`src/rtl/nx_pkg.sv`:
```
// nx_pkg: shared typedefs for the nx mesh design.
//   nx_seq_state_t - state encoding of nx_mesh_sequencer.
package nx_pkg;

  typedef enum logic [2:0] {
    IDLE,
    SETTLE,
    TRIGGER,
    WAIT,
    DONE
  } nx_seq_state_t;

endpackage

```
`src/rtl/nx_mesh_sequencer.sv`:
```
// nx_mesh_sequencer: issues single-cycle trigger pulses to an nx_mesh once
// the mesh has been continuously idle for SETTLE_CYCLES, repeating for a
// host-requested number of evaluations. Supports abort (drains through a
// final settle) and a per-SETTLE-phase watchdog.
//
// Ports:
//   clk_i, rst_ni        - clock, synchronous active-low reset
//   start_i, stop_i      - host run request / abort request
//   cycles_i             - trigger count, captured on an accepted start
//   busy_o, done_o       - not-IDLE flag / one-cycle completion pulse
//   error_o              - sticky watchdog flag, cleared on next start
//   cycle_count_o        - triggers issued in the current or last run
//   mesh_trigger_o       - to nx_mesh.trigger_i
//   mesh_idle_i          - from nx_mesh.idle_o
module nx_mesh_sequencer
  import nx_pkg::*;
#(
  parameter int unsigned CYCLE_WIDTH   = 32,
  parameter int unsigned SETTLE_CYCLES = 2,
  parameter int unsigned TIMEOUT       = 1024
) (
  input  logic                   clk_i,
  input  logic                   rst_ni,
  input  logic                   start_i,
  input  logic                   stop_i,
  input  logic [CYCLE_WIDTH-1:0] cycles_i,
  output logic                   busy_o,
  output logic                   done_o,
  output logic                   error_o,
  output logic [CYCLE_WIDTH-1:0] cycle_count_o,
  output logic                   mesh_trigger_o,
  input  logic                   mesh_idle_i
);

  localparam int unsigned SW = $clog2(SETTLE_CYCLES + 1);
  localparam int unsigned WW = (TIMEOUT == 0) ? 1 : $clog2(TIMEOUT + 1);

  // Transition is taken on the cycle whose idle sample completes the window,
  // i.e. when the counter still holds SETTLE_CYCLES-1.
  localparam logic [SW-1:0] SETTLE_LAST = SW'(SETTLE_CYCLES - 1);
  localparam logic [WW-1:0] WD_LAST     = WW'(TIMEOUT - 1);

  nx_seq_state_t state_q, state_d;

  logic [SW-1:0]          settle_q;
  logic [WW-1:0]          wd_q;
  logic [CYCLE_WIDTH-1:0] target_q;
  logic [CYCLE_WIDTH-1:0] count_q;
  logic                   stop_pend_q;
  logic                   error_q;

  logic start_ok;
  logic settle_hit;
  logic wd_hit;
  logic stop_seen;
  logic in_run;

  assign start_ok   = start_i && !stop_i;
  assign settle_hit = mesh_idle_i && (settle_q == SETTLE_LAST);
  assign wd_hit     = (TIMEOUT != 0) && (wd_q == WD_LAST);
  // A stop arriving on the very cycle the window completes still blocks the trigger.
  assign stop_seen  = stop_pend_q || stop_i;
  assign in_run     = (state_q == SETTLE) || (state_q == TRIGGER) || (state_q == WAIT);

  // State register
  always_ff @(posedge clk_i) begin
    if (!rst_ni) begin
      state_q <= IDLE;
    end else begin
      state_q <= state_d;
    end
  end

  // Next-state logic
  always_comb begin
    state_d = state_q;
    unique case (state_q)
      IDLE: begin
        if (start_ok) state_d = SETTLE;
      end
      SETTLE: begin
        if (wd_hit) begin
          state_d = DONE;
        end else if (settle_hit) begin
          state_d = ((count_q < target_q) && !stop_seen) ? TRIGGER : DONE;
        end
      end
      TRIGGER: state_d = WAIT;
      WAIT:    state_d = SETTLE;
      DONE:    state_d = IDLE;
      default: state_d = IDLE;
    endcase
  end

  // Output decode of registered state
  always_comb begin
    busy_o         = (state_q != IDLE);
    done_o         = (state_q == DONE);
    mesh_trigger_o = (state_q == TRIGGER);
  end

  // Counters, run context and sticky flags
  always_ff @(posedge clk_i) begin
    if (!rst_ni) begin
      settle_q    <= '0;
      wd_q        <= '0;
      target_q    <= '0;
      count_q     <= '0;
      stop_pend_q <= 1'b0;
      error_q     <= 1'b0;
    end else begin
      if (state_q == SETTLE) begin
        settle_q <= mesh_idle_i ? settle_q + SW'(1) : '0;
        if (TIMEOUT != 0) wd_q <= wd_q + WW'(1);
      end else begin
        settle_q <= '0;
        wd_q     <= '0;
      end

      if ((state_q == IDLE) && start_ok) begin
        target_q    <= cycles_i;
        count_q     <= '0;
        error_q     <= 1'b0;
        stop_pend_q <= 1'b0;
      end

      if (state_q == TRIGGER) count_q <= count_q + CYCLE_WIDTH'(1);

      if (in_run && stop_i) stop_pend_q <= 1'b1;

      if ((state_q == SETTLE) && wd_hit) error_q <= 1'b1;
    end
  end

  assign error_o       = error_q;
  assign cycle_count_o = count_q;

endmodule

```
`config.mk`:
```
export PLATFORM = asap7
export DESIGN_NAME = nx_mesh_sequencer
export DESIGN_NICKNAME = d
export VERILOG_FILES = /design/src/rtl/nx_pkg.sv /design/src/rtl/nx_mesh_sequencer.sv
export SDC_FILE = /design/constraint.sdc
export NUM_CORES = 1
export LEC_CHECK = 0
export BUFFER_PORTS_ARGS = -buffer_cell BUFx2_ASAP7_75t_R
export CAP_MARGIN = 20
export CORE_UTILIZATION = 25
export CORNER = BC
export DETAILED_ROUTE_END_ITERATION = 10
export RECOVER_POWER = 50
export SETUP_SLACK_MARGIN = 5.0
export SLEW_MARGIN = 20
export SYNTH_ARGS = -nofsm -noshare
export SYNTH_HDL_FRONTEND = slang
export SYNTH_SLANG_ARGS = --single-unit
```
`constraint.sdc`:
```
# times in ps, capacitances in fF
create_clock -name clk_i -period 265 [get_ports clk_i]
set_clock_uncertainty 5 [all_clocks]
set_input_delay 13.25 -clock clk_i [delete_from_list [all_inputs] [get_ports clk_i]]
set_output_delay 13.25 -clock clk_i [all_outputs]
set_load 1 [all_outputs]
```
`asap7_excerpts/config.mk`:
```
# Some lines of asap7/config.mk
# The design's config.mk overrides what is set with ?=.
export DONT_USE_CELLS          = *x1p*_ASAP7* *xp*_ASAP7*
export DONT_USE_CELLS          += SDF* ICG*
export MIN_ROUTING_LAYER       ?= M2
export MIN_CLK_ROUTING_LAYER   ?= M4
export MAX_ROUTING_LAYER       ?= M7
```
`asap7_excerpts/tech.lef`:
```
# Some lines of asap7/lef/asap7_tech_1x_201209.lef
LAYER M1
  TYPE ROUTING ;
  DIRECTION VERTICAL ;
  PITCH 0.036 ;
  WIDTH 0.018 ;
END M1
LAYER M2
  TYPE ROUTING ;
  DIRECTION HORIZONTAL ;
  WIDTH 0.018 ;
  PITCH 0.045 0.036 ;
END M2
LAYER M3
  TYPE ROUTING ;
  DIRECTION VERTICAL ;
  PITCH 0.036 ;
  WIDTH 0.018 ;
END M3
LAYER M4
  TYPE ROUTING ;
  DIRECTION HORIZONTAL ;
  PITCH 0.048 ;
  WIDTH 0.024 ;
END M4
LAYER M5
  TYPE ROUTING ;
  DIRECTION VERTICAL ;
  PITCH 0.048 ;
  WIDTH 0.024 ;
END M5
LAYER M6
  TYPE ROUTING ;
  DIRECTION HORIZONTAL ;
  PITCH 0.064 ;
  WIDTH 0.032 ;
END M6
LAYER M7
  TYPE ROUTING ;
  DIRECTION VERTICAL ;
  PITCH 0.064 ;
  WIDTH 0.032 ;
  TYPE ROUTING ;
  DIRECTION VERTICAL ;
END M7
# Some lines of asap7/lef/asap7sc7p5t_28_R_1x_220121a.lef
SITE asap7sc7p5t
  CLASS CORE ;
  SIZE 0.054 BY 0.270 ;
END asap7sc7p5t
```
`asap7_excerpts/setRC.tcl`:
```
# Some lines of asap7/setRC.tcl
# kohm/um and fF/um, for estimates until the routed wires are extracted.
set_layer_rc -layer M2 -resistance 4.62311E-02 -capacitance 1.84542E-01
set_layer_rc -layer M3 -resistance 3.63251E-02 -capacitance 1.53955E-01
set_layer_rc -layer M4 -resistance 2.03083E-02 -capacitance 1.89434E-01
set_layer_rc -layer M5 -resistance 1.93005E-02 -capacitance 1.71593E-01
set_layer_rc -layer M6 -resistance 1.18619E-02 -capacitance 1.76146E-01
set_layer_rc -layer M7 -resistance 1.25311E-02 -capacitance 1.47030E-01
set_wire_rc -signal -resistance 3.23151E-02 -capacitance 1.73323E-01
set_wire_rc -clock -resistance 5.13971E-02 -capacitance 1.44549E-01
```
`asap7_excerpts/cells.lib`:
```
/* Parts of the Liberty data used for synthesis and timing (excerpt, values as in the source).
   Cells: for some kinds of gate, the type with the most instances after synthesis of run 1. Some
   cells of the worst setup path after synthesis of run 1 are included. Delay tables are given for
   some arcs of that path, cut to the rows and columns near its slews and loads. All files have the
   units and conditions of the first. Everything else is left out. */
/* asap7/lib/NLDM/asap7sc7p5t_INVBUF_RVT_FF_nldm_220122.lib.gz */
library (asap7sc7p5t_INVBUF_RVT_FF_nldm_211120) {
  delay_model : table_lookup;
  capacitive_load_unit (1,ff);
  leakage_power_unit : "1pW";
  time_unit : "1ps";
  voltage_unit : "1V";
  input_threshold_pct_fall : 50;
  input_threshold_pct_rise : 50;
  nom_temperature : 0;
  nom_voltage : 0.77;
  output_threshold_pct_fall : 50;
  output_threshold_pct_rise : 50;
  slew_lower_threshold_pct_fall : 10;
  slew_lower_threshold_pct_rise : 10;
  slew_upper_threshold_pct_fall : 90;
  slew_upper_threshold_pct_rise : 90;
  operating_conditions (PVT_0P77V_0C) {
    process : 1;
    temperature : 0;
    voltage : 0.77;
  }
  lu_table_template (delay_template_7x7_x1) {
    variable_1 : input_net_transition;
    variable_2 : total_output_net_capacitance;
  }
  cell (BUFx3_ASAP7_75t_R) {
    area : 0.08748;
    pin (Y) {
      direction : output;
      function : "A";
      timing () {
        related_pin : "A";
        timing_sense : positive_unate;
        timing_type : combinational;
        cell_fall (delay_template_7x7_x1) {
          index_1 ("10, 20");
          index_2 ("5.76, 11.52");
          values ( \
            "18.1104, 22.91", \
            "21.196, 26.0084" \
          );
        }
      }
    }
    pin (A) {
      direction : input;
      capacitance : 0.693513;
    }
  }
  cell (BUFx6f_ASAP7_75t_R) {
    area : 0.1458;
    pin (Y) {
      direction : output;
      function : "A";
      timing () {
        related_pin : "A";
        timing_sense : positive_unate;
        timing_type : combinational;
        cell_fall (delay_template_7x7_x1) {
          index_1 ("10, 20, 40");
          index_2 ("2.88, 5.76, 11.52");
          values ( \
            "13.3651, 14.9841, 17.745", \
            "16.4406, 18.0847, 20.795", \
            "20.8547, 22.59, 25.426" \
          );
        }
      }
    }
    pin (A) {
      direction : input;
      capacitance : 1.33316;
    }
  }
  cell (INVx1_ASAP7_75t_R) {
    area : 0.04374;
    leakage_power () {
      value : 32.6162;
    }
    pin (Y) {
      direction : output;
      function : "!A";
    }
    pin (A) {
      direction : input;
      capacitance : 0.683716;
    }
  }
}
/* asap7/lib/NLDM/asap7sc7p5t_OA_RVT_FF_nldm_211120.lib.gz */
library (asap7sc7p5t_OA_RVT_FF_nldm_211120) {
  lu_table_template (delay_template_7x7_x1) {
    variable_1 : input_net_transition;
    variable_2 : total_output_net_capacitance;
  }
  cell (OA211x2_ASAP7_75t_R) {
    area : 0.11664;
    leakage_power () {
      value : 109.87;
    }
    pin (Y) {
      direction : output;
      function : "(A1 * B * C) + (A2 * B * C)";
      timing () {
        related_pin : "A2";
        timing_sense : positive_unate;
        timing_type : combinational;
        cell_fall (delay_template_7x7_x1) {
          index_1 ("5, 10, 20");
          index_2 ("1.44, 2.88, 5.76");
          values ( \
            "22.2619, 25.0591, 29.6048", \
            "23.5575, 26.3436, 30.8953", \
            "26.6167, 29.4031, 33.9049" \
          );
        }
      }
    }
    pin (A1) {
      direction : input;
      capacitance : 0.541166;
    }
    pin (A2) {
      direction : input;
      capacitance : 0.570419;
    }
    pin (B) {
      direction : input;
      capacitance : 0.437017;
    }
    pin (C) {
      direction : input;
      capacitance : 0.447261;
    }
  }
  cell (OA21x2_ASAP7_75t_R) {
    area : 0.10206;
    pin (Y) {
      direction : output;
      function : "(A1 * B) + (A2 * B)";
      timing () {
        related_pin : "A1";
        timing_sense : positive_unate;
        timing_type : combinational;
        cell_fall (delay_template_7x7_x1) {
          index_1 ("5, 10");
          index_2 ("1.44, 2.88");
          values ( \
            "16.9888, 19.4744", \
            "18.0556, 20.5361" \
          );
        }
      }
    }
    pin (A1) {
      direction : input;
      capacitance : 0.618357;
    }
    pin (A2) {
      direction : input;
      capacitance : 0.64849;
    }
    pin (B) {
      direction : input;
      capacitance : 0.636321;
    }
  }
}
/* asap7/lib/NLDM/asap7sc7p5t_SIMPLE_RVT_FF_nldm_211120.lib.gz */
library (asap7sc7p5t_SIMPLE_RVT_FF_nldm_250407) {
  lu_table_template (delay_template_7x7) {
    variable_1 : input_net_transition;
    variable_2 : total_output_net_capacitance;
  }
  cell (AND3x1_ASAP7_75t_R) {
    area : 0.08748;
    cell_leakage_power : 64.4823;
    leakage_power () {
      value : 64.4823;
    }
    pin (Y) {
      direction : output;
      function : "(A * B * C)";
    }
    pin (A) {
      direction : input;
      capacitance : 0.653322;
    }
    pin (B) {
      direction : input;
      capacitance : 0.612447;
    }
    pin (C) {
      direction : input;
      capacitance : 0.645417;
    }
  }
  cell (NAND2x1_ASAP7_75t_R) {
    area : 0.08748;
    cell_leakage_power : 73.0228;
    leakage_power () {
      value : 73.0228;
    }
    pin (Y) {
      direction : output;
      function : "(!A) + (!B)";
    }
    pin (A) {
      direction : input;
      capacitance : 1.07898;
    }
    pin (B) {
      direction : input;
      capacitance : 1.08055;
    }
  }
  cell (OR4x1_ASAP7_75t_R) {
    area : 0.10206;
    pin (Y) {
      direction : output;
      function : "(A) + (B) + (C) + (D)";
      timing () {
        related_pin : "C";
        timing_sense : positive_unate;
        timing_type : combinational;
        cell_fall (delay_template_7x7) {
          index_1 ("10, 20, 40");
          index_2 ("0.72, 1.44, 2.88");
          values ( \
            "25.9044, 28.7735, 33.4832", \
            "27.6714, 30.5369, 35.2469", \
            "30.6466, 33.6204, 38.3894" \
          );
        }
      }
    }
    pin (A) {
      direction : input;
      capacitance : 0.65693;
    }
    pin (B) {
      direction : input;
      capacitance : 0.613645;
    }
    pin (C) {
      direction : input;
      capacitance : 0.612334;
    }
    pin (D) {
      direction : input;
      capacitance : 0.630443;
    }
  }
  cell (OR5x1_ASAP7_75t_R) {
    area : 0.11664;
    pin (Y) {
      direction : output;
      function : "(A) + (B) + (C) + (D) + (E)";
      timing () {
        related_pin : "D";
        timing_sense : positive_unate;
        timing_type : combinational;
        cell_fall (delay_template_7x7) {
          index_1 ("5, 10");
          index_2 ("2.88, 5.76");
          values ( \
            "39.3472, 47.8413", \
            "40.2692, 48.7728" \
          );
        }
      }
    }
    pin (A) {
      direction : input;
      capacitance : 0.56734;
    }
    pin (B) {
      direction : input;
      capacitance : 0.522478;
    }
    pin (C) {
      direction : input;
      capacitance : 0.520474;
    }
    pin (D) {
      direction : input;
      capacitance : 0.52088;
    }
    pin (E) {
      direction : input;
      capacitance : 0.561649;
    }
  }
}
/* asap7/lib/NLDM/asap7sc7p5t_SEQ_RVT_FF_nldm_220123.lib */
library (asap7sc7p5t_SEQ_RVT_FF_nldm_220123) {
  lu_table_template (delay_template_7x7) {
    variable_1 : input_net_transition;
    variable_2 : total_output_net_capacitance;
  }
  cell (DFFHQNx1_ASAP7_75t_R) {
    area : 0.2916;
    leakage_power () {
      value : 150.698;
    }
    pin (QN) {
      direction : output;
      function : "IQN";
      timing () {
        related_pin : "CLK";
        timing_sense : non_unate;
        timing_type : rising_edge;
        cell_fall (delay_template_7x7) {
          index_1 ("5, 10, 20");
          index_2 ("0.72, 1.44");
          values ( \
            "32.221, 35.789", \
            "33.746, 37.3171", \
            "36.461, 40.0331" \
          );
        }
      }
    }
    pin (CLK) {
      direction : input;
      capacitance : 0.52201;
    }
    pin (D) {
      direction : input;
      capacitance : 0.62135;
    }
    ff (IQN,IQNN) {
      clocked_on : "CLK";
      next_state : "!D";
    }
  }
}
```
# Yosys cells after proc, flatten, opt, wreduce, memory -nomap -nowiden
# Index checks and enable logic that the tools add are counted.
[totals]
in_bits = 37
word_cells = 48
ff_bits = 82
out_inout_bits = 36
[op_classes]
n_eq_ne = 8
n_mux = 10
n_lt_le_gt_ge = 1
reduce_logical = 19
addsub = 3
[op_table]
columns = ["cell", "count"]
rows = [
  ["32-bit two-way mux", 2],
  ["32-bit by 1-bit adder with 32-bit output (second input constant)", 1],
  ["32-bit < comparator", 1],
  ["3-bit two-way mux", 4],
  ["3-bit one-hot mux with 4 select lines", 1],
  ["11-bit by 1-bit adder with 11-bit output (second input constant)", 1],
  ["11-bit by 10-bit == test with 1-bit output (second input constant)", 1],
  ["3-bit by 2-bit == test with 1-bit output (second input constant)", 2],
  ["1-bit logical AND", 6],
  ["2-bit nonzero test", 3],
  ["2-bit AND reduction", 2],
  ["3-bit by 1-bit == test with 1-bit output (second input constant)", 1],
  ["3-bit == test (second input constant)", 1],
  ["3-bit zero test", 1],
  ["1-bit logical OR", 3],
  ["1-bit two-way mux", 3],
  ["3-bit inequality test (second input constant)", 1],
  ["3-bit AND reduction", 1],
  ["3-bit nonzero test", 1],
  ["2-bit by 1-bit adder with 2-bit output (second input constant)", 1],
  ["2-bit by 1-bit == test with 1-bit output (second input constant)", 1],
  ["1-bit zero test", 2],
  ["2-bit inequality test (second input constant)", 1],
]

# Logic depth before layout (Yosys ltp)
# Gate-level depths: netlist of run 1.
[logic_depth]
word_depth = 7
depth_mapped = 9
ltp_nobuf = 7

# Least setup slack after synthesis of run 1
# Ideal clock, no wire load.
[synth_path]
path_kind = "reg-to-reg"
from = "register count_q[3] (netlist: cycle_count_o[3])"
to = "register count_q[31] (netlist: cycle_count_o[31])"
required_ps = 253.1
synth_period_minus_slack_ps = 287.3
path_buffers = 2
path_stages_with_launch = 10
setup_slack_ps = -22.3
t_arrival_ps = 275.3
path_cell_list = "DFFHQNx1 > BUFx6f > OR5x1 > OR4x1 > OR4x1 > BUFx3 > OR3x1 > OR4x1 > OA211x2 > OA21x2"
[synth_between]
elab_chain_cells = 2
[synth_rtl]
columns = ["item", "line_no", "text"]
rows = [
  ["start, declared", "nx_mesh_sequencer.sv:48", "logic [CYCLE_WIDTH-1:0] count_q;"],
  ["start signal, assigned", "nx_mesh_sequencer.sv:127", "if (state_q == TRIGGER) count_q <= count_q + CYCLE_WIDTH'(1);"],
  ["32-bit by 1-bit adder with 32-bit output", "nx_mesh_sequencer.sv:127", ""],
  ["32-bit two-way mux", "nx_mesh_sequencer.sv:127", ""],
]
# Every way passes these cells.
# A chain may end at the register's enable or synchronous reset.

# Worst setup path after layout of run 1
[layout_path]
from = "register count_q[4] (netlist: cycle_count_o[4])"
to = "register count_q[31] (netlist: cycle_count_o[31])"
# The elaborated chain is that of the path after synthesis.

# Cells and area after synthesis of run 1, for the excerpt's cell types
[synth_cells_by_type]
columns = ["cell", "count", "area_um2"]
rows = [
  ["DFFHQNx1", 82, 23.911],
  ["OA211x2", 56, 6.532],
  ["INVx1", 54, 2.362],
  ["NAND2x1", 43, 3.762],
  ["AND3x1", 33, 2.887],
  ["OA21x2", 24, 2.449],
  ["OR4x1", 18, 1.837],
  ["OR5x1", 2, 0.233],
  ["BUFx6f", 1, 0.146],
  ["BUFx3", 1, 0.087],
  ["other types (21)", 183, 19.318],
  ["all cells", 497, 63.525],
]

# Cell delays on the worst setup path before layout of run 1
# Ideal clock, no wire load.
[synth_path_start]
path_kind = "reg-to-reg"
launch_clk_at_ps = 0.0
[synth_arcs]
columns = ["cell", "pins", "edges", "in_slew_ps", "load_cap_fF", "cell_delay_ps"]
rows = [
  ["DFFHQNx1", "CLK to QN", "rise to fall", 0.0, 1.33, 33.7],
  ["BUFx6f", "A to Y", "fall to fall", 16.7, 5.29, 16.8],
  ["OR5x1", "D to Y", "fall to fall", 8.1, 2.97, 40.2],
  ["OR4x1", "D to Y", "fall to fall", 23.2, 3.52, 37.5],
  ["OR4x1", "C to Y", "fall to fall", 24.0, 0.69, 28.2],
  ["BUFx3", "A to Y", "fall to fall", 10.1, 6.53, 18.8],
  ["OR3x1", "B to Y", "fall to fall", 14.0, 2.36, 26.4],
  ["OR4x1", "C to Y", "fall to fall", 16.6, 2.31, 32.8],
  ["OA211x2", "A2 to Y", "fall to fall", 18.2, 0.62, 24.5],
  ["OA21x2", "A1 to Y", "fall to fall", 9.2, 0.62, 16.5],
]
[synth_path_end]
t_arrival_ps = 275.3
required_ps = 253.1
setup_slack_ps = -22.3

==> flow_summary.toml, run 1 <==
[logic_synthesis]
synth_cell_types = 31
ys_seq_area_frac = 0.376
ys_warn_count = 1
synth_area_leaders = "DFFHQNx1 (38%), OA211x2 (10%), NAND2x1 (5.9%), XNOR2x2 (4.8%), AND3x1 (4.5%)"
synth_top_area_frac = 0.376
synth_cells = 497
yosys.area.top_type = "DFFHQNx1"
syn_avg_cell_area_um2 = 0.128
syn-num-nets = 534
synthesis.area_um2 = 63.5
ys_seq_elements = 82

[worst_setup_path]
crit_chain = "OR5x1, OR4x1, OR4x2, OR3x1, OR4x1, OA211x2, OA21x2"
crit_path_start_kind = "register"
path_class = "reg -> reg"
endpoint_kind = "register"
critPathRequiredTime_ps = 309
worst_ep_arrival_time_ps = 297
crit_slowest_cell = "OR4x2"
cpMostUsedCell = "OR4x1"
max_stage_delay_ps = 41
cp_max_fo = 6

[layout]
syn2layout_area_growth_pct = 30.5
final_util = 0.333
final_area_um2 = 82.9
fillerInstances = 1216
antenna_cells = 0
nNetsFinal = 723
drive_above_1_share = 0.528

[clock_tree]
cts_root_buffer = "BUFx4"
clk_path_buf_depth = 2
htreeDepth = 3
cts_buffers = 9
clkSinkCount = 82
clkTransAtPathRegs_ps = 22
cts_tree = "built"
clk_latency_ps = 50
postCtsSetupRepairBufs = 0

[die]
core_um2 = 249
dieArea_um2 = 322
initial_utilization = 0.256
fp.dieH_um = 17.9
num_io_pins = 73
rows = 58
dieWidth_um = 17.9

[worst_hold_path]
hold_path_class = "in -> reg"

[grt]
grt_pass1_wl_um = 2300
grt_start_max_net_pins = 36
grt_pass1_vias = 4874
grt-ovfl-total = 0
grt_usage = 0.0549

[placed_design]
port_buffers = 72
placed_area_um2 = 72.9
place_congestion = 0.546
dp_hpwl_um = 1040

[route]
num_vias = 5151
wl_um = 1420
drtIter0Drc = 77
ant_nets = 0
first_pass_iters = 3
drc = 0
viasPerCell = 6.38
wl_per_cell_um = 1.76

[sta]
fin_crit_sh = 0.956
finalSetupViolations = 0
post-route-min-period_ps = 253
tightest_slew_ps = 98.1
slew_viol_final = 0
fmax_mhz = 3950
tns_ps = 0
slew_headroom = 0.694
hold_viol = 0
rsz0062_at_grt = "no"

[status]
status = "complete, no violations"

[pwr]
max-vdd-ir-drop_uv = 4830
leakage_nw = 55.0
power_density_nw_per_um2 = 13100

[job]
maxCapViolCount = 0
-- critical path: cells and delay by family, from the launching register on --
family             cells  cell delay [ps]
AOI/OAI and AO/OA      2               41
DFF                    1               40
and+or+nand+nor        5              166
-- area by class of cell --
class | instances | area [µm²] | area share
Inverter | 54 | 2.38 | 0.0287
Clock buffer | 12 | 2.23 | 0.0269
Sequential cell | 82 | 23.9 | 0.288
Multi-Input combinational cell | 336 | 35.4 | 0.427
Tap cell | 116 | 3.38 | 0.0408
Timing Repair Buffer | 203 | 15.2 | 0.183
Clock inverter | 4 | 0.394 | 0.00475
-- metrics by stage --
step | instances | total power, mW | hold WS, ps | setup WS [ps]
4_1_cts | 802 | 1.09 | 0.0139 | 8.52
3_3_place_gp | 687 | 0.638 | 22.6 | 9.24
5_1_grt | 807 | 1.12 | 0.991 | 8.15
3_5_place_dp | 687 | 0.639 | 22.6 | 7.31
6_report | 807 | 1.09 | 1.10 | 11.6
2_1_floorplan | 497 | 0.614 | 7.71 | -15.6
-- placed cells by master (no fill, tap or decap), types with 2 or more instances in the layout --
cell type    n
AO32x1       2
BUFx24       3
NAND2x1     42
BUFx4        9
OA211x2     56
XNOR2x2     19
OR2x2       17
BUFx2      189
XOR2x2       3
AOI211x1     2
AOI21x1      9
AND3x1      33
OA21x2      24
AND5x1       2
AOI221x1     2
MAJx2        5
INVx1       53
BUFx6f       3
DFFHQNx1    82
OR5x1        2
OR4x1       17
AO22x1       8
OAI21x1      7
AO221x1      2
BUFx3       11
NOR2x1      18
AND2x2      16
INVx5        2
AND4x1       5
OR3x1       17
AO21x1      22
-- Yosys cell counts, drive strengths merged --
cell	n
AO21	22
OR4	18
OAI22	1
OR5	2
INV	54
AO32	2
AO22	8
DFFHQN	82
AO31	1
XNOR2	19
AND4	5
AO221	2
XOR2	3
NOR2	18
NAND2	43
AND3	33
AND2	16
AOI211	2
OA211	56
AND5	2
OR3	18
BUF	25
AOI221	2
AOI21	9
OR2	17
OA21	24
MAJ	5
OAI21	7
OA222	1
-- registers in the layout (all words and copies together) (netlist names) --
signal,flops
target_q,32
cycle_count_o,32
stop_pend_q,1
state_q,3
wd_q,11
settle_q,2
error_o,1
-- power breakdown --
part / internal [mW] / switching [mW]
Sequential: 0.482 / 0.0145
Combinational: 0.0974 / 0.0609
Clock: 0.243 / 0.189
-- timing repair --
action / CTS / global route
hold endpoints to repair: 35 / 5
endpoints found under the setup margin: 0 / 2
gates resized for setup: 0 / 2
hold buffers: 99 / 5
-- kinds of logic after synthesis --
| group | share of synthesized area |
|---|---|
| fa+ha+maj | 0.0103 |
| simple gates | 0.244 |
| flops | 0.376 |
| xor+xnor | 0.0555 |
| buf+inv | 0.0672 |
| compound gates | 0.246 |
-- final timing paths --
check,to,cells past startpoint,slack [ps],start
worst max-delay path,cycle_count_o[31],7,12,cycle_count_o[4]
worst min-delay path,wd_q[1],2,1,rst_ni
worst max register to register,cycle_count_o[31],7,12,cycle_count_o[4]
worst min register to register,settle_q[0],1,38,settle_q[0]
-- routing by layer --
metal / GRT usage / wire (µm) / part of all wire / vias up
M1: - / - / - / 2127
M2: 0.128 / 630 / 0.44 / 2796
M3: 0.106 / 669 / 0.47 / 185
M4: 0.0195 / 90 / 0.063 / 43
M5: 0.0144 / 34 / 0.024 / 0
M6: 0 / 0 / 0 / 0
M7: 0 / 0 / 0 / -
(Power assumes the default switching activity.)
==> inputs of run 2 (changes only) <==
Settings changed: CELL_PAD_IN_SITES_DETAIL_PLACEMENT set to 1, CELL_PAD_IN_SITES_GLOBAL_PLACEMENT set to 2, PLACE_DENSITY_LB_ADDON set to 0.1.
==> run 2 against run 1 <==
Against the previous run: final cell count is 0.99% higher; critical path depth increased by 1; first-iteration DRC count is 31% lower; register-to-register slack worse by 6 ps; non-clock buffer count rose by 8; clock power down 24%; clock-buffer cell count increased by 1; sequential power about the same; hold slack better by 1.1 ps; largest cell class unchanged.
==> flow_summary.toml, run 2 (same netlist as run 1, synthesis figures left out) <==
[status]
status = "complete, no violations"

[die]
dieWidth_um = 17.9
core_um2 = 249
initial_utilization = 0.256
fp.dieH_um = 17.9
dieArea_um2 = 322
num_io_pins = 73
rows = 58

[sta]
tightest_slew_ps = 103
slew_headroom = 0.677
post-route-min-period_ps = 260
fmax_mhz = 3850
hold_viol = 0
finalSetupViolations = 0
rsz0062_at_grt = "yes"
slew_viol_final = 0
fin_crit_sh = 0.980

[clock_tree]
cts_tree = "built"
clkTransAtPathRegs_ps = 19
clk_path_buf_depth = 2
clk_latency_ps = 50
cts_buffers = 9
htreeDepth = 3
cts_root_buffer = "BUFx4"
clkSinkCount = 82

[layout]
layout_common_cells = "BUFx2 (192), DFFHQNx1 (82), OA211x2 (56), INVx1 (53), NAND2x1 (42)"
final_util = 0.332
multiInputGateArea_um2 = 35.4
final_common_cell = "BUFx2"
instances_no_fill = 815
syn2layout_area_growth_pct = 30.1
antenna_cells = 0
register_area_um2 = 23.9
drive_above_1_share = 0.534
fillerInstances = 1492
nNetsFinal = 731

[worst_setup_path]
path_class = "reg -> reg"
worstReg2RegStart = "cycle_count_o[4]"
crit_path_start_kind = "register"
setup.worst_path.start = "cycle_count_o[4]"
worst_ep_arrival_time_ps = 302
critPathRequiredTime_ps = 308
cp_max_fo = 6
endpoint_kind = "register"

[grt]
grt_pass1_vias = 5290
grt_start_max_net_pins = 39
grt_pass1_wl_um = 2560
grt-ovfl-total = 0
grt_usage = 0.0615

[worst_hold_path]
min-delay-start = "cycles_i[2]"
hold_path_class = "in -> reg"

[pwr]
clockPowerShare = 0.335
power_density_nw_per_um2 = 11900
max-vdd-ir-drop_uv = 3050
seq_power_share = 0.504
power.internal_mw = 0.734
p_switching_mw = 0.251
p_sw_frac = 0.255
leakage_nw = 55.2
p_comb_frac = 0.160

[placed_design]
dp_hpwl_um = 1180
placed_cells = 697
port_buffers = 72
place_congestion = 0.538

[job]
maxCapViolCount = 0

[route]
wl_um = 1610
wl_per_cell_um = 1.97
drtIter0Drc = 53
first_pass_iters = 3
routedLengthm2_um = 710
ant_nets = 0
top_layer = "M5"
num_vias = 5249
viasPerCell = 6.44
routed-wl-m3_um = 780
dr_wl_m4_um = 70
drc = 0
## run 2: cell count changes in the layout (fill, tap and decap cells not counted), sizes merged
cell | previous run | this run
BUF | 215 | 224
INV | 58 | 57
## run 2: per-stage QoR
| stage | instance area (µm²) | setup slack (ps) | hold slack (ps) | total power [mW] | setup TNS, ps |
|---|---|---|---|---|---|
| after floorplan | 63.5 | -15.6 | 7.71 | 0.614 | -33.8 |
| after global placement | 73.7 | 0.937 | 22.7 | 0.641 | 0 |
| after detailed placement | 73.7 | -1.25 | 23.3 | 0.642 | -2.25 |
| after CTS | 82.5 | 6.45 | 0.0367 | 0.992 | 0 |
| after global routing | 82.7 | 1.35 | 0.0179 | 1.01 | 0 |
| final | 82.7 | 5.21 | 2.20 | 0.985 | 0 |
## run 2: repair_timing
item                                    4_1_cts  5_1_grt
hold endpoints to repair                     35        3
endpoints found under the setup margin        2        4
hold buffers                                 95        3
pin swaps                                     1        2
setup buffers                                 1        3
resized for setup                             1        1
## run 2: routing by layer
metal	track usage	vias to the layer above
M7	0	-
M6	0	0
M5	0.0181	0
M4	0.0142	47
M3	0.125	161
M2	0.141	2898
M1	-	2143
## run 2: path summary, 6_finish.rpt
path | endpoint | cells past startpoint | slack (ps)
worst min-delay path | target_q[2] | 4 | 2
worst min register to register | settle_q[0] | 1 | 38
worst max register to register | cycle_count_o[22] | 8 | 5
worst max-delay path | cycle_count_o[22] | 8 | 5
## run 2: power by group through the flow
stage / combinational, mW / sequential (mW) / clock (mW)
3_3_place_gp: 0.126 / 0.515 / 0
5_1_grt: 0.166 / 0.498 / 0.349
3_5_place_dp: 0.127 / 0.515 / 0
4_1_cts: 0.159 / 0.497 / 0.336
2_1_floorplan: 0.100 / 0.514 / 0
6_report: 0.158 / 0.497 / 0.330
## run 2: layout make-up
cell class	count	share of cell area
multi-input cells	336	0.429
flip-flops and latches	82	0.289
repair buffers	211	0.190
well taps	116	0.0409
inverters	54	0.0288
clock buffers	13	0.0196
clock inverters	3	0.00265
## run 2: worst max-delay path: stages (launching register included)
cell and delay, ps:
DFFHQNx1 40, OR5x1 37, OR4x1 29, OR4x2 40, BUFx3 17, OR3x2 31, OR2x2 21, OA211x2 22
OA21x2 17
==> inputs of run 3 (changes only) <==
Settings changed: CELL_PAD_IN_SITES_DETAIL_PLACEMENT 1 to unset, CELL_PAD_IN_SITES_GLOBAL_PLACEMENT 2 to unset, PLACE_DENSITY_LB_ADDON 0.1 to unset, REMOVE_ABC_BUFFERS set to 1.
==> run 3 against run 2 <==
Against the previous run: total power rose by 2.5%; first-iteration DRC count is 79% higher; die area unchanged; via count down 1.2%; largest cell class unchanged; worst setup slack better by 5.1 ps; hold slack improved by 1.0 ps; combinational power hardly changed; global-route usage down 0.59 points.
==> flow_summary.toml, run 3 (same netlist as run 1, synthesis figures left out) <==
[die]
num_io_pins = 73
rows = 58
fp.dieH_um = 17.9
initial_utilization = 0.256
core_um2 = 249
dieWidth_um = 17.9
dieArea_um2 = 322

[layout]
antenna_cells = 0
final_common_cell = "BUFx2"
syn2layout_area_growth_pct = 30.5
register_area_um2 = 23.9
nNetsFinal = 730
multiInputGateArea_um2 = 35.4
fillerInstances = 1273
drive_above_1_share = 0.530
layout_common_cells = "BUFx2 (192), DFFHQNx1 (82), OA211x2 (56), INVx1 (54), NAND2x1 (42)"

[sta]
slew_headroom = 0.655
fmax_mhz = 3930
hold_viol = 0
post-route-min-period_ps = 255
whs_ps = 3.22
slew_viol_final = 0
finalSetupViolations = 0
fin_crit_sh = 0.961
rsz0062_at_grt = "no"
tightest_slew_ps = 111

[worst_hold_path]
holdPathStages = 4
hold_path_class = "in -> reg"
min-delay-start = "cycles_i[22]"
min_delay_worst_endpoint = "target_q[22]"

[pwr]
max-vdd-ir-drop_uv = 4810
total_power_mw = 1.01
leakage_nw = 55.2
power_density_nw_per_um2 = 12200

[grt]
use_m3 = 0.112
grt_pass1_vias = 4860
grt_most_used_layer = "M2"
grt-ovfl-total = 0
m2_usage = 0.125
grt_use_m4 = 0.0220
grt_start_max_net_pins = 37
grt_pass1_wl_um = 2330
grt_usage = 0.0556

[route]
num_vias = 5185
first_pass_iters = 3
wl_per_cell_um = 1.78
wl_um = 1450
viasPerCell = 6.37
drtIter0Drc = 95
drc = 0
ant_nets = 0

[worst_setup_path]
cp_num_buf_inv = 0
critPathRequiredTime_ps = 309
cpMostUsedCell = "OR4x1"
crit_chain = "OR5x1, OR4x1, OR4x2, OR3x1, OR4x1, OA211x2, OA21x2"
cp_max_fo = 7
endpoint_kind = "register"
crit_slowest_cell = "OR4x2"
worst_ep_arrival_time_ps = 299
path_delay_family = "simple AND/OR/NAND/NOR gates"
reg2reg_slack_ps = 10
path_class = "reg -> reg"
r2r_cells = 7
setup.worst_path.start = "cycle_count_o[3]"
worstReg2RegStart = "cycle_count_o[3]"
reg2reg_to = "cycle_count_o[31]"
crit_path_start_kind = "register"
max_stage_delay_ps = 41

[clock_tree]
cts_root_buffer = "BUFx4"
clkSinkCount = 82
clkTransAtPathRegs_ps = 20
clk_path_buf_depth = 2
cts_buffers = 9
clk_latency_ps = 49
htreeDepth = 3
cts_tree = "built"

[placed_design]
port_buffers = 72
place_congestion = 0.532
dp_hpwl_um = 1070

[status]
status = "complete, no violations"

[job]
maxCapViolCount = 0
[run 3: changes by cell type in the layout (fill, tap and decap cells not counted), sizes merged]
cell and change:
INV +1, BUF -2
[run 3: area by class of cell]
| cell class | instances | share of cell area |
|---|---|---|
| clock buffer | 12 | 0.0206 |
| inverter | 54 | 0.0285 |
| timing repair buffer | 210 | 0.190 |
| tap | 116 | 0.0408 |
| sequential | 82 | 0.289 |
| multi-input combinational | 336 | 0.427 |
| clock inverter | 4 | 0.00422 |
[run 3: what timing repair did]
action | in CTS | in global routing
hold endpoints to repair | 35 | 8
gates resized for setup | 1 | 0
hold buffers | 93 | 8
pin swaps | 0 | 1
setup buffers | 0 | 3
setup endpoints to repair | 1 | 2
[run 3: stage by stage]
stage | setup slack (ps) | instance area (µm²) | instances | utilization | setup TNS (ps)
after detailed placement | 0.909 | 73.5 | 694 | 0.295 | 0
after global placement | 1.48 | 73.5 | 694 | 0.295 | 0
after floorplan | -38.7 | 61.6 | 472 | - | -916
final | 10.3 | 82.9 | 814 | 0.333 | 0
after CTS | 6.54 | 82.3 | 803 | 0.331 | 0
after global routing | 5.78 | 82.9 | 814 | 0.333 | 0
[run 3: worst max path at each step]
stage / end / slack (ps) / cells past startpoint
3_5_place_dp: cycle_count_o[31] / 0.9 / 7
6_report: cycle_count_o[31] / 10 / 7
2_1_floorplan: cycle_count_o[12] / -39 / 5
3_3_place_gp: cycle_count_o[31] / 1 / 7
5_1_grt: cycle_count_o[31] / 6 / 7
4_1_cts: cycle_count_o[31] / 7 / 7
[run 3: report_power, final]
group	internal (mW)	switching, mW
combinational	0.0969	0.0611
sequential	0.482	0.0140
clock	0.176	0.179
total	0.755	0.255
[run 3: per-layer routing]
layer | part of all wire | vias to the layer above | routed length, µm
M7 | 0 | - | 0
M6 | 0 | 0 | 0
M5 | 0.021 | 0 | 31
M4 | 0.069 | 48 | 100
M3 | 0.49 | 188 | 712
M2 | 0.42 | 2808 | 601
M1 | - | 2141 | -
[run 3: worst register-to-register path, delay by kind of cell, from the launching register on]
kind / cells / stage delay (ps)
flip-flops: 1 / 39
AO/OA/AOI/OAI: 2 / 42
AND/OR/NAND/NOR: 5 / 168
